**src/rtl/reg_dump_controller_pkg.sv**
```systemverilog
// Shared types and constants for the register-dump debug sequencer.
package reg_dump_controller_pkg;

  localparam int unsigned ADDR_W = 5;
  localparam int unsigned PC_W   = 32;

  typedef enum logic [2:0] {
    DUMP_IDLE,
    DUMP_DRAIN,
    DUMP_READ,
    DUMP_SEND,
    DUMP_LOAD_PC,
    DUMP_SEND_PC,
    DUMP_DONE
  } dump_state_e;

endpackage

```
**src/rtl/reg_dump_controller_if.sv**
```systemverilog
// Read-port override and debug word stream between the dump sequencer and its neighbours.
interface reg_dump_controller_if #(
  parameter int unsigned DATA_W = 32
);

  logic                                       o_rd_sel;
  logic [reg_dump_controller_pkg::ADDR_W-1:0] o_rd_addr;
  logic [DATA_W-1:0]                          i_rd_data;
  logic                                       o_dbg_valid;
  logic [DATA_W-1:0]                          o_dbg_data;
  logic                                       i_dbg_ready;

  modport master (
    output o_rd_sel, o_rd_addr, o_dbg_valid, o_dbg_data,
    input  i_rd_data, i_dbg_ready
  );

  modport slave (
    input  o_rd_sel, o_rd_addr, o_dbg_valid, o_dbg_data,
    output i_rd_data, i_dbg_ready
  );

endinterface

```
**src/rtl/reg_dump_controller.sv**
```systemverilog
// Halts the pipeline and streams the register bank out one word per handshake.
// Optional macro REG_DUMP_PC_EN appends the PC captured at request acceptance as a final word.
module reg_dump_controller
  import reg_dump_controller_pkg::*;
#(
  parameter int unsigned NUM_REGS     = 32,
  parameter int unsigned DATA_W       = 32,
  parameter int unsigned DRAIN_CYCLES = 4
) (
  input  logic                         clk,
  input  logic                         reset,
  input  logic                         i_dump_req,
  input  logic [PC_W-1:0]              i_pc,
  output logic                         o_stall,
  output logic                         o_busy,
  output logic                         o_done,
  reg_dump_controller_if.master        bus
);

  localparam int unsigned CNT_W = (DRAIN_CYCLES < 2) ? 1 : $clog2(DRAIN_CYCLES + 1);
  localparam logic [ADDR_W-1:0] LAST_IDX  = ADDR_W'(NUM_REGS - 1);
  localparam logic [CNT_W-1:0]  DRAIN_END = CNT_W'(DRAIN_CYCLES - 1);

  dump_state_e        r_state;
  dump_state_e        w_next;
  logic [ADDR_W-1:0]  r_idx;
  logic [CNT_W-1:0]   r_cnt;
  logic [DATA_W-1:0]  r_data;
  logic               w_start;
  logic               w_advance;

`ifdef REG_DUMP_PC_EN
  logic [PC_W-1:0]    r_pc;
`else
  logic               w_unused_pc;
  assign w_unused_pc = ^i_pc;
`endif

  // State register plus index, drain counter, data and PC capture
  always_ff @(posedge clk) begin
    if (!reset) begin
      r_state <= DUMP_IDLE;
      r_idx   <= '0;
      r_cnt   <= '0;
      r_data  <= '0;
`ifdef REG_DUMP_PC_EN
      r_pc    <= '0;
`endif
    end else begin
      r_state <= w_next;
      if (w_start) begin
        r_idx <= '0;
        r_cnt <= '0;
`ifdef REG_DUMP_PC_EN
        r_pc  <= i_pc;
`endif
      end
      if (r_state == DUMP_DRAIN) r_cnt <= r_cnt + CNT_W'(1);
      if (r_state == DUMP_READ) r_data <= bus.i_rd_data;
      if (w_advance) r_idx <= r_idx + ADDR_W'(1);
`ifdef REG_DUMP_PC_EN
      // PC gets its own load cycle so every word keeps the two-cycle cadence
      if (r_state == DUMP_LOAD_PC) r_data <= DATA_W'(r_pc);
`endif
    end
  end

  // Next-state and state-decoded outputs
  always_comb begin
    w_next          = r_state;
    w_start         = 1'b0;
    w_advance       = 1'b0;
    o_stall         = 1'b1;
    o_busy          = 1'b1;
    o_done          = 1'b0;
    bus.o_rd_sel    = 1'b0;
    bus.o_rd_addr   = '0;
    bus.o_dbg_valid = 1'b0;
    bus.o_dbg_data  = '0;
    case (r_state)
      DUMP_IDLE: begin
        o_stall = 1'b0;
        o_busy  = 1'b0;
        if (i_dump_req) begin
          w_start = 1'b1;
          w_next  = DUMP_DRAIN;
        end
      end
      DUMP_DRAIN: begin
        if (r_cnt == DRAIN_END) w_next = DUMP_READ;
      end
      DUMP_READ: begin
        bus.o_rd_sel  = 1'b1;
        bus.o_rd_addr = r_idx;
        w_next        = DUMP_SEND;
      end
      DUMP_SEND: begin
        bus.o_dbg_valid = 1'b1;
        bus.o_dbg_data  = r_data;
        if (bus.i_dbg_ready) begin
          if (r_idx == LAST_IDX) begin
`ifdef REG_DUMP_PC_EN
            w_next = DUMP_LOAD_PC;
`else
            w_next = DUMP_DONE;
`endif
          end else begin
            w_advance = 1'b1;
            w_next    = DUMP_READ;
          end
        end
      end
`ifdef REG_DUMP_PC_EN
      DUMP_LOAD_PC: begin
        w_next = DUMP_SEND_PC;
      end
      DUMP_SEND_PC: begin
        bus.o_dbg_valid = 1'b1;
        bus.o_dbg_data  = r_data;
        if (bus.i_dbg_ready) w_next = DUMP_DONE;
      end
`endif
      DUMP_DONE: begin
        o_done = 1'b1;
        w_next = DUMP_IDLE;
      end
      default: begin
        w_next = DUMP_IDLE;
      end
    endcase
  end

endmodule

```
**src/flat_wrapper.sv**
```systemverilog
// flat-port wrapper written by rule: the top's interface ports become plain ports
module reg_dump_controller_flat import reg_dump_controller_pkg::*;
#(
  parameter int unsigned NUM_REGS     = 32,
  parameter int unsigned DATA_W       = 32,
  parameter int unsigned DRAIN_CYCLES = 4
)
  (clk, reset, i_dump_req, i_pc, o_stall, o_busy, o_done, bus_o_rd_sel, bus_o_rd_addr, bus_o_dbg_valid, bus_o_dbg_data, bus_i_rd_data, bus_i_dbg_ready);
  reg_dump_controller_if #(.DATA_W(DATA_W)) bus_i ();
  input  logic clk;
  input  logic reset;
  input  logic i_dump_req;
  input  logic [PC_W-1:0] i_pc;
  output logic o_stall;
  output logic o_busy;
  output logic o_done;
  output wire logic [$bits(bus_i.o_rd_sel)-1:0] bus_o_rd_sel;
  output wire logic [$bits(bus_i.o_rd_addr)-1:0] bus_o_rd_addr;
  output wire logic [$bits(bus_i.o_dbg_valid)-1:0] bus_o_dbg_valid;
  output wire logic [$bits(bus_i.o_dbg_data)-1:0] bus_o_dbg_data;
  input wire logic [$bits(bus_i.i_rd_data)-1:0] bus_i_rd_data;
  input wire logic [$bits(bus_i.i_dbg_ready)-1:0] bus_i_dbg_ready;
  assign bus_o_rd_sel = bus_i.o_rd_sel;
  assign bus_o_rd_addr = bus_i.o_rd_addr;
  assign bus_o_dbg_valid = bus_i.o_dbg_valid;
  assign bus_o_dbg_data = bus_i.o_dbg_data;
  assign bus_i.i_rd_data = bus_i_rd_data;
  assign bus_i.i_dbg_ready = bus_i_dbg_ready;
  reg_dump_controller #(.NUM_REGS(NUM_REGS), .DATA_W(DATA_W), .DRAIN_CYCLES(DRAIN_CYCLES)) u_core (.clk(clk), .reset(reset), .i_dump_req(i_dump_req), .i_pc(i_pc), .o_stall(o_stall), .o_busy(o_busy), .o_done(o_done), .bus(bus_i));
endmodule
```
**config.mk**
```make
export PLATFORM = ihp-sg13g2
export DESIGN_NAME = reg_dump_controller_flat
export DESIGN_NICKNAME = d
export VERILOG_FILES = /design/src/rtl/reg_dump_controller_pkg.sv /design/src/rtl/reg_dump_controller_if.sv /design/src/rtl/reg_dump_controller.sv /design/src/flat_wrapper.sv
export SDC_FILE = /design/constraint.sdc
export NUM_CORES = 1
export LEC_CHECK = 0
export BUFFER_PORTS_ARGS = -buffer_cell sg13g2_buf_2
export CORE_ASPECT_RATIO = 1.2
export CORE_UTILIZATION = 45
export DETAILED_ROUTE_END_ITERATION = 8
export MAX_ROUTING_LAYER = Metal4
export PLACE_DENSITY_LB_ADDON = 0.12
export SLEW_MARGIN = 20
export SYNTH_ARGS = -nofsm -noshare
export SYNTH_HDL_FRONTEND = slang
export SYNTH_SLANG_ARGS = --single-unit
```
**constraint.sdc**
```tcl
create_clock -name clk -period 1.35 [get_ports clk]
set_input_delay 0.0675 -clock clk [delete_from_list [all_inputs] [get_ports clk]]
set_output_delay 0.0675 -clock clk [all_outputs]
set_load 0.02 [all_outputs]
```
==> results.sh, run 1 <==
export IMPL_die_area_um2=16700
export IMPL_synth_area_um2=4000
export IMPL_htree_num_levels=3
export IMPL_finalMaxSlewViolations=0
export IMPL_cts_inserted_buffers=9
export IMPL_combPwrFrac_pct=5.0
export IMPL_pin_count=110
export IMPL_worst_setup_path_type="flip-flop to output port"
export IMPL_p_leak_uw=0.204
export IMPL_synth_compound_area_share_pct=10.7
export IMPL_dp_hpwl_mm=6.17
export IMPL_required_ps=1280
export IMPL_synth_comb_area_leader="simple AND/OR/NAND/NOR gates"
export IMPL_drtIter0Drc=120
export IMPL_synth_simple_gate_area_share_pct=30.6
export IMPL_wl_per_cell_um=19.3
export IMPL_finalSetupViolations=0
export IMPL_grt_overflow_total=0
export IMPL_place_port_buffers=77
export IMPL_wirelength_mm=8.01
export IMPL_holdWs_ps=7.02
export IMPL_start_util_pct=47.6
export IMPL_cp_end_kind="output port"
export IMPL_swShare_pct=14.5
export IMPL_finalSetupTns_ps=0
export IMPL_worst_setup_path_start_kind="flip-flop"
export IMPL_syn_to_final_growth_pct=37.8
export IMPL_grt_usage_pct=9.39
export IMPL_ys_seq_elements=43
export IMPL_cp_arrival_ps=1140
export IMPL_place_congestion=0.623
export IMPL_drv_cap=0
export IMPL_max_slew_worst_pin_slew_ps=209
export IMPL_insertion_delay_ps=230
export IMPL_p_sw_uw=347
export IMPL_synth_xor_area_share_pct=0.726
export IMPL_root_buffer="buf_4"
export IMPL_rows=26
export IMPL_rsz0062_at_grt="false"
export IMPL_p_int_uw=2050
export IMPL_timing_final_crit_share_pct=89.4
export IMPL_syn_area_per_cell_um2=15.7
export IMPL_synth_mux_area_share_pct=0.907
export IMPL_num_antenna_cells=0
export IMPL_drtAntennaViolNets=0
export IMPL_grt_pass1_wl_mm=12.9
export IMPL_p_clk_share_pct=22.8
export IMPL_synth_warnings=1
export IMPL_cts_tree="built"
export IMPL_drc=0
export IMPL_path_clk_slew_ps=40
export IMPL_die_y_um=138
export IMPL_holdCritPathClass="primary input to flip-flop"
export IMPL_cts_sinks=43
export IMPL_run_status="finished, final reports clean"
export IMPL_powerDensity_nw_per_um2=434
export IMPL_vias=2043
export IMPL_nNetsFinal=481
export IMPL_clock_fmax_ghz=0.828
export IMPL_cts_path_max_buffers=2
export IMPL_relSlewSlack_pct=91.7
export IMPL_first_pass_iters=4
export IMPL_well_tap_count=0
export IMPL_skew_ps=3.69
export IMPL_grt_pass1_vias=2141
export IMPL_drv_fanout=0
export IMPL_vias_per_cell=4.91
export IMPL_dieWidth_um=121
export IMPL_worst_path_max_fanout=8
export IMPL_ys_seq_area_share_pct=52.7
export IMPL_grt_max_degree=9
export IMPL_yosys_most_used_dff="dfrbpq_1"
export IMPL_yosysUniqueCellTypes=27
export IMPL_antenna_found_initial=0
export IMPL_seq_power_share_pct=72.2
export IMPL_layout_drive_gt1_share_pct=23.8
export IMPL_period_minus_slack_ps=1210
export IMPL_ir_worst_vdd_mv=4.65
export IMPL_core_area_um2=8400
export IMPL_syn_instance_count=255
export IMPL_finalHoldViolations=0
==> power groups by stage <==
| stage | sequential [uW] | combinational [uW] | clock (uW) |
|---|---|---|---|
| floorplan | 1750 | 43.8 | 0 |
| global placement | 1750 | 89.7 | 0 |
| detailed placement | 1750 | 89.8 | 0 |
| CTS | 1730 | 111 | 569 |
| global route | 1730 | 133 | 621 |
| finish | 1730 | 120 | 545 |
==> Yosys cell counts, types with 4 or more instances <==
cell | count | area, um^2
a21oi_1 | 35 | 318
and2_1 | 40 | 363
buf_1 | 5 | 36.3
buf_2 | 12 | 109
dfrbpq_1 | 43 | 2110
nand2_1 | 38 | 276
nand2b_1 | 35 | 318
nand3_1 | 5 | 45.4
nor2_1 | 8 | 58.1
o21ai_1 | 4 | 36.3
==> worst max-delay path, stage by stage, from the launching register on <==
cell and delay [ps]:
dfrbpq_1 220, buf_2 120, nand3b_1 150, inv_4 90, buf_2 130, and2_1 100
buf_2 100
==> worst paths after layout <==
path | startpoint | to | slack (ps) | cells past startpoint
worst min-delay path | bus_i_rd_data[3] | u_core.r_data[3]$_SDFFE_PN0P_ | 7 | 3
worst max-delay path | u_core.r_state[1]$_SDFFE_PN0P_ | bus_o_dbg_data[0] | 140 | 6
worst min register to register | u_core.r_data[25]$_SDFFE_PN0P_ | u_core.r_data[25]$_SDFFE_PN0P_ | 310 | 2
worst max register to register | u_core.r_state[1]$_SDFFE_PN0P_ | u_core.r_idx[4]$_SDFFE_PN0P_ | 180 | 7
==> state kept, by name (all words and copies together), names as in the netlist <==
name            flops
u_core.r_data      32
u_core.r_state      3
u_core.r_cnt        3
u_core.r_idx        5
==> cells by family after synthesis <==
group	after synthesis
AOI/OAI and AO/OA	45
xor gates and xnor gates	2
buffers and inverters	21
DFF	43
muxes	2
other	1
and+or+nand+nor	141
==> cells in the final DEF, fill, tap and decap left out <==
cell type      Yosys  final
buf_2             12     85
dfrbpq_1          43     43
tiehi              1     43
and2_1            40     40
nand2_1           38     38
nand2b_1          35     35
a21oi_1           35     35
buf_1              5     20
dlygate4sd3_1      0     16
buf_4              0     10
nor2_1             8      8
inv_1              3      8
nand3_1            5      5
o21ai_1            4      4
nor2b_1            3      3
nor3_1             3      3
a22oi_1            3      3
nand3b_1           2      2
nor2_2             2      2
mux2_1             2      2
a221oi_1           2      2
and3_1             2      2
inv_4              0      1
or3_1              1      1
or3_2              1      1
xnor2_1            1      1
xor2_1             1      1
a21o_1             1      1
nor4_1             1      1
==> what timing repair did <==
item / in CTS / in global routing
hold buffers: 12 / 4
pin swaps: 0 / 0
gates resized for setup: 1 / 9
endpoints found under the hold margin: 12 / 4
setup buffers: 0 / 1
endpoints found under the setup margin: 4 / 34
==> through the flow <==
stage / power [uW] / utilization (%) / std cells / worst slack (ps) / area (um^2)
6_report: 2400 / 65.7 / 416 / 143 / 5510
5_1_grt: 2480 / 65.7 / 416 / 16.5 / 5510
4_1_cts: 2410 / 64.5 / 411 / 3.24 / 5420
3_5_place_dp: 1840 / 60.3 / 385 / 244 / 5060
3_3_place_gp: 1840 / 60.3 / 385 / 262 / 5060
2_1_floorplan: 1790 / - / 297 / 428 / 4310
==> final cells by class <==
type                            count  area [um^2]
Tie cell                           43          312
Clock buffer                        9          131
Fill cell                         465         2880
Inverter                            4         27.2
Timing Repair Buffer              122         1190
Sequential cell                    43         2110
Multi-Input combinational cell    190         1720
Clock inverter                      5         27.2
==> metal layers <==
layer,track usage [%],routed length (um)
Metal5,-,0
Metal4,0,151
Metal3,9.83,3180
Metal2,18.2,4680
(Power assumes the default switching activity.)
==> run 2, diff against run 1 <==
Settings changed: CORE_UTILIZATION 45 to 37.
==> results.sh, run 2 (synthesis gave the netlist of run 1 again) <==
export IMPL_syn_to_final_growth_pct=36.4
export IMPL_use_metal3_pct=8.92
export IMPL_p_clk_share_pct=22.6
export IMPL_cts_tree="built"
export IMPL_vias=1944
export IMPL_relSlewSlack_pct=91.1
export IMPL_wl_per_cell_um=19.2
export IMPL_grt_usage_pct=8.19
export IMPL_drc=0
export IMPL_finalSetupTns_ps=0
export IMPL_place_port_buffers=77
export IMPL_drtIter0Drc=97
export IMPL_p_leak_uw=0.319
export IMPL_first_pass_iters=6
export IMPL_cp_arrival_ps=1140
export IMPL_cts_path_max_buffers=2
export IMPL_crit_path_top_delay_cell="dfrbpq_1"
export IMPL_most_common_layout_cells="buf_2, dfrbpq_1, tiehi, and2_1, nand2_1"
export IMPL_dieWidth_um=130
export IMPL_layout_drive_gt1_share_pct=22.8
export IMPL_well_tap_count=0
export IMPL_holdWs_ps=9.99
export IMPL_drtAntennaViolNets=0
export IMPL_finalMaxSlewViolations=0
export IMPL_swShare_pct=14.3
export IMPL_die_y_um=149
export IMPL_grtUsagemetal2_pct=15.4
export IMPL_final_common_cell="buf_2"
export IMPL_slowest_delay_ps=250
export IMPL_dp_hpwl_mm=6.34
export IMPL_largest_register="u_core.r_data"
export IMPL_grt_pass1_vias=2075
export IMPL_pin_count=110
export IMPL_vias_per_cell=4.71
export IMPL_die_area_um2=19300
export IMPL_core_area_um2=10400
export IMPL_timing_final_crit_share_pct=89.3
export IMPL_top_regs="u_core.r_data (32), u_core.r_idx (5)"
export IMPL_skew_ps=3.43
export IMPL_worst_path_max_fanout=8
export IMPL_p_sw_uw=340
export IMPL_cp_end_kind="output port"
export IMPL_antenna_found_initial=0
export IMPL_rsz0062_at_grt="false"
export IMPL_grt_overflow_total=0
export IMPL_drv_cap=0
export IMPL_root_buffer="buf_4"
export IMPL_period_minus_slack_ps=1210
export IMPL_htree_num_levels=3
export IMPL_powerDensity_nw_per_um2=437
export IMPL_grt_pass1_wl_mm=12.6
export IMPL_run_status="finished, final reports clean"
export IMPL_start_util_pct=38.6
export IMPL_max_slew_worst_pin_slew_ps=222
export IMPL_grt_max_degree=9
export IMPL_rows=29
export IMPL_gr_max_usage_layer="Metal2"
export IMPL_use_metal4_pct=0
export IMPL_wirelength_mm=7.93
export IMPL_fillers=657
export IMPL_place_congestion=0.641
export IMPL_required_ps=1280
export IMPL_worst_setup_path_type="flip-flop to output port"
export IMPL_insertion_delay_ps=230
export IMPL_finalSetupViolations=0
export IMPL_worst_setup_path_start_kind="flip-flop"
export IMPL_cts_inserted_buffers=9
export IMPL_combPwrFrac_pct=4.8
export IMPL_clock_fmax_ghz=0.829
export IMPL_seq_power_share_pct=72.5
export IMPL_path_clk_slew_ps=40
export IMPL_p_int_uw=2040
export IMPL_largest_register_ffs=32
export IMPL_cts_sinks=43
export IMPL_crit_top_cell="buf_2"
export IMPL_finalHoldViolations=0
export IMPL_ir_worst_vdd_mv=4.27
export IMPL_num_antenna_cells=0
export IMPL_cp_cell_sequence="nand3b_1 -> inv_2 -> buf_2 -> and2_1 -> buf_2"
export IMPL_drv_fanout=0
export IMPL_holdCritPathClass="primary input to flip-flop"
export IMPL_nNetsFinal=478
run 2: cell types whose count changed in the layout (fill, tap and decap cells not counted):
cell / before / now
buf_4: 10 / 9
inv_2: 0 / 1
nor2b_1: 3 / 2
buf_1: 20 / 25
dlygate4sd3_1: 16 / 14
nor2b_2: 0 / 1
buf_2: 85 / 80
inv_4: 1 / 0
run 2: cell type report:
class	instances	area [um^2]	share of cell area, %
tie cells	43	312	5.72
multi-input cells	190	1720	31.5
clock buffers	9	131	2.39
inverters	4	23.6	0.432
clock inverters	5	27.2	0.499
repair buffers	119	1140	20.8
flip-flops and latches	43	2110	38.6
run 2: repair_timing:
action / 4_1_cts / 5_1_grt
hold buffers: 9 / 5
gates resized for setup: 0 / 3
setup endpoints to repair: 0 / 20
hold endpoints to repair: 9 / 5
setup buffers: 0 / 0
run 2: final timing paths:
kind | depth (start not counted) | slack, ps | endpoint | from
worst max-delay path | 5 | 140 | bus_o_dbg_data[27] | u_core.r_state[2]$_SDFFE_PN0P_
worst min-delay path | 3 | 10 | u_core.r_data[23]$_SDFFE_PN0P_ | bus_i_rd_data[23]
worst max register to register | 6 | 230 | u_core.r_data[18]$_SDFFE_PN0P_ | u_core.r_state[2]$_SDFFE_PN0P_
worst min register to register | 2 | 310 | u_core.r_data[3]$_SDFFE_PN0P_ | u_core.r_data[3]$_SDFFE_PN0P_
run 2: routing by layer:
metal	routed length [um]	up-vias
Metal1	-	1130
Metal2	4510	810
Metal3	3390	4
Metal4	28	0
Metal5	0	-
run 2: critical path, delay by kind of cell (launching register included):
family	cells	cell delay, ps
and+or+nand+nor	2	280
buffers and inverters	3	380
DFF	1	250
run 2: stage by stage:
| step | instances | util (%) | total power (uW) | area, um^2 | setup slack, ps |
|---|---|---|---|---|---|
| final | 413 | 52.7 | 2380 | 5460 | 144 |
| after global placement | 385 | 48.9 | 1840 | 5060 | 203 |
| after CTS | 408 | 51.8 | 2400 | 5370 | 51.1 |
| after floorplan | 297 | - | 1790 | 4310 | 428 |
| after detailed placement | 385 | 48.9 | 1840 | 5060 | 165 |
| after global routing | 413 | 52.7 | 2470 | 5460 | 28.9 |
run 2: power by group through the flow:
stage | Combinational (uW) | Sequential, uW | Clock [uW]
4_1_cts | 106 | 1730 | 565
3_3_place_gp | 89.8 | 1750 | 0
2_1_floorplan | 43.8 | 1750 | 0
5_1_grt | 129 | 1730 | 617
6_report | 115 | 1730 | 539
3_5_place_dp | 90.4 | 1750 | 0
==> run 3, diff against run 2 <==
Settings changed: CTS_BUF_LIST set to sg13g2_buf_8.
==> results.sh, run 3 (synthesis gave the netlist of run 1 again) <==
export IMPL_run_status="finished, final reports clean"
export IMPL_path_clk_slew_ps=30
export IMPL_most_common_layout_cells="buf_2, dfrbpq_1, tiehi, and2_1, nand2_1"
export IMPL_ir_worst_vdd_mv=4.70
export IMPL_timing_final_crit_share_pct=88.4
export IMPL_first_pass_iters=6
export IMPL_insertion_delay_ps=170
export IMPL_largest_register="u_core.r_data"
export IMPL_grt_pass1_wl_mm=12.5
export IMPL_cts_tree="built"
export IMPL_fillers=663
export IMPL_final_area_um2=5300
export IMPL_antenna_found_initial=0
export IMPL_p_sw_uw=380
export IMPL_drv_fanout=0
export IMPL_cts_setup_buffers=0
export IMPL_postPlaceCellArea_um2=5060
export IMPL_combPwrFrac_pct=3.4
export IMPL_grt_max_degree=9
export IMPL_die_y_um=149
export IMPL_finalHoldViolations=0
export IMPL_pin_count=110
export IMPL_final_common_cell="buf_2"
export IMPL_nNetsFinal=464
export IMPL_holdCritPathClass="primary input to flip-flop"
export IMPL_cts_hold_buf=0
export IMPL_reg2regPathDepth=6
export IMPL_finalMaxSlewViolations=0
export IMPL_htree_num_levels=3
export IMPL_die_area_um2=19300
export IMPL_p_int_uw=2270
export IMPL_drtIter0Drc=86
export IMPL_grt_pass1_vias=2049
export IMPL_worst_path_max_fanout=8
export IMPL_dieWidth_um=130
export IMPL_skew_ps=2.07
export IMPL_crit_path_end="bus_o_dbg_data[29]"
export IMPL_clock_fmax_ghz=0.838
export IMPL_cts_path_max_buffers=2
export IMPL_root_buffer="buf_8"
export IMPL_swShare_pct=14.3
export IMPL_finalSetupViolations=0
export IMPL_drc=0
export IMPL_largest_register_ffs=32
export IMPL_worst_setup_path_type="flip-flop to output port"
export IMPL_critPathLaunch="u_core.r_state[2]$_SDFFE_PN0P_"
export IMPL_start_util_pct=38.6
export IMPL_place_port_buffers=77
export IMPL_cp_arrival_ps=1130
export IMPL_core_area_um2=10400
export IMPL_cp_end_kind="output port"
export IMPL_cts_resized=0
export IMPL_r2r_start="u_core.r_state[2]$_SDFFE_PN0P_"
export IMPL_drt_metal2_wl_mm=4.46
export IMPL_relSlewSlack_pct=91.1
export IMPL_vias=1895
export IMPL_r2r_slack_ps=170
export IMPL_syn_to_final_growth_pct=32.6
export IMPL_top_regs="u_core.r_data (32), u_core.r_idx (5)"
export IMPL_dp_hpwl_mm=6.34
export IMPL_p_leak_uw=0.328
export IMPL_drtAntennaViolNets=0
export IMPL_period_minus_slack_ps=1190
export IMPL_drv_cap=0
export IMPL_powerDensity_nw_per_um2=500
export IMPL_cts_sinks=43
export IMPL_required_ps=1280
export IMPL_grt_usage_pct=8.10
export IMPL_wl_metal3_mm=3.38
export IMPL_r2r_end="u_core.r_data[18]$_SDFFE_PN0P_"
export IMPL_vias_per_cell=4.75
export IMPL_wl_per_cell_um=19.7
export IMPL_p_clk_share_pct=31.2
export IMPL_cts_inserted_buffers=9
export IMPL_worst_setup_path_start_kind="flip-flop"
export IMPL_well_tap_count=0
export IMPL_max_slew_worst_pin_slew_ps=222
export IMPL_grt_overflow_total=0
export IMPL_rsz0062_at_grt="false"
export IMPL_route_metal4_wl_um=31
export IMPL_place_congestion=0.641
export IMPL_seq_power_share_pct=65.4
export IMPL_layout_drive_gt1_share_pct=22.8
export IMPL_rows=29
export IMPL_wirelength_mm=7.87
export IMPL_finalSetupTns_ps=0
export IMPL_num_antenna_cells=0
-- run 3: changes by cell type in the layout (fill, tap and decap cells not counted) --
cell | previous run | this run
buf_8 | 0 | 9
nor2b_1 | 2 | 3
nor2b_2 | 1 | 0
buf_4 | 9 | 0
buf_1 | 25 | 27
buf_2 | 80 | 78
dlygate4sd3_1 | 14 | 0
-- run 3: worst min-delay path by stage --
stage	start	end	slack, ps	depth (start not counted)
2_1_floorplan	reset	u_core.r_idx[3]$_SDFFE_PN0P_	150	2
3_3_place_gp	bus_i_rd_data[17]	u_core.r_data[17]$_SDFFE_PN0P_	240	3
3_5_place_dp	bus_i_rd_data[29]	u_core.r_data[29]$_SDFFE_PN0P_	240	3
4_1_cts	bus_i_rd_data[20]	u_core.r_data[20]$_SDFFE_PN0P_	60	3
5_1_grt	bus_i_rd_data[20]	u_core.r_data[20]$_SDFFE_PN0P_	60	3
6_report	bus_i_rd_data[20]	u_core.r_data[20]$_SDFFE_PN0P_	60	3
-- run 3: power groups by stage --
stage,Sequential [uW],Clock (uW),Combinational [uW]
final,1740,827,90.5
after CTS,1740,852,90.6
after global routing,1740,902,103
after floorplan,1750,0,43.8
after global placement,1750,0,89.8
after detailed placement,1750,0,90.4
-- run 3: through the flow --
stage | hold WS [ps] | total power (uW) | setup WS (ps) | cells | util, %
floorplan | 155 | 1790 | 428 | 297 | -
global placement | 238 | 1840 | 203 | 385 | 48.9
detailed placement | 244 | 1840 | 165 | 385 | 48.9
CTS | 57.4 | 2680 | 117 | 399 | 51.2
global route | 55.2 | 2740 | 18.3 | 399 | 51.2
finish | 64.7 | 2650 | 157 | 399 | 51.2
-- run 3: critical path, stage by stage (launching register included) --
cell      delay [ps]
dfrbpq_1         240
nand3b_1         180
inv_2            130
buf_1            180
and2_1           120
buf_2            100
-- run 3: area by class of cell --
class	instances	area [um^2]	share of cell area (%)
Inverter	4	23.6	0.445
Tie cell	43	312	5.88
Multi-Input combinational cell	190	1720	32.4
Sequential cell	43	2110	39.7
Clock buffer	9	212	4.00
Timing Repair Buffer	105	904	17.0
Clock inverter	5	27.2	0.513
-- run 3: routing by layer --
layer | GRT usage, % | part of all wire [%]
Metal4 | 0 | 0.39
Metal2 | 14.9 | 57
Metal5 | - | 0
Metal3 | 9.05 | 43
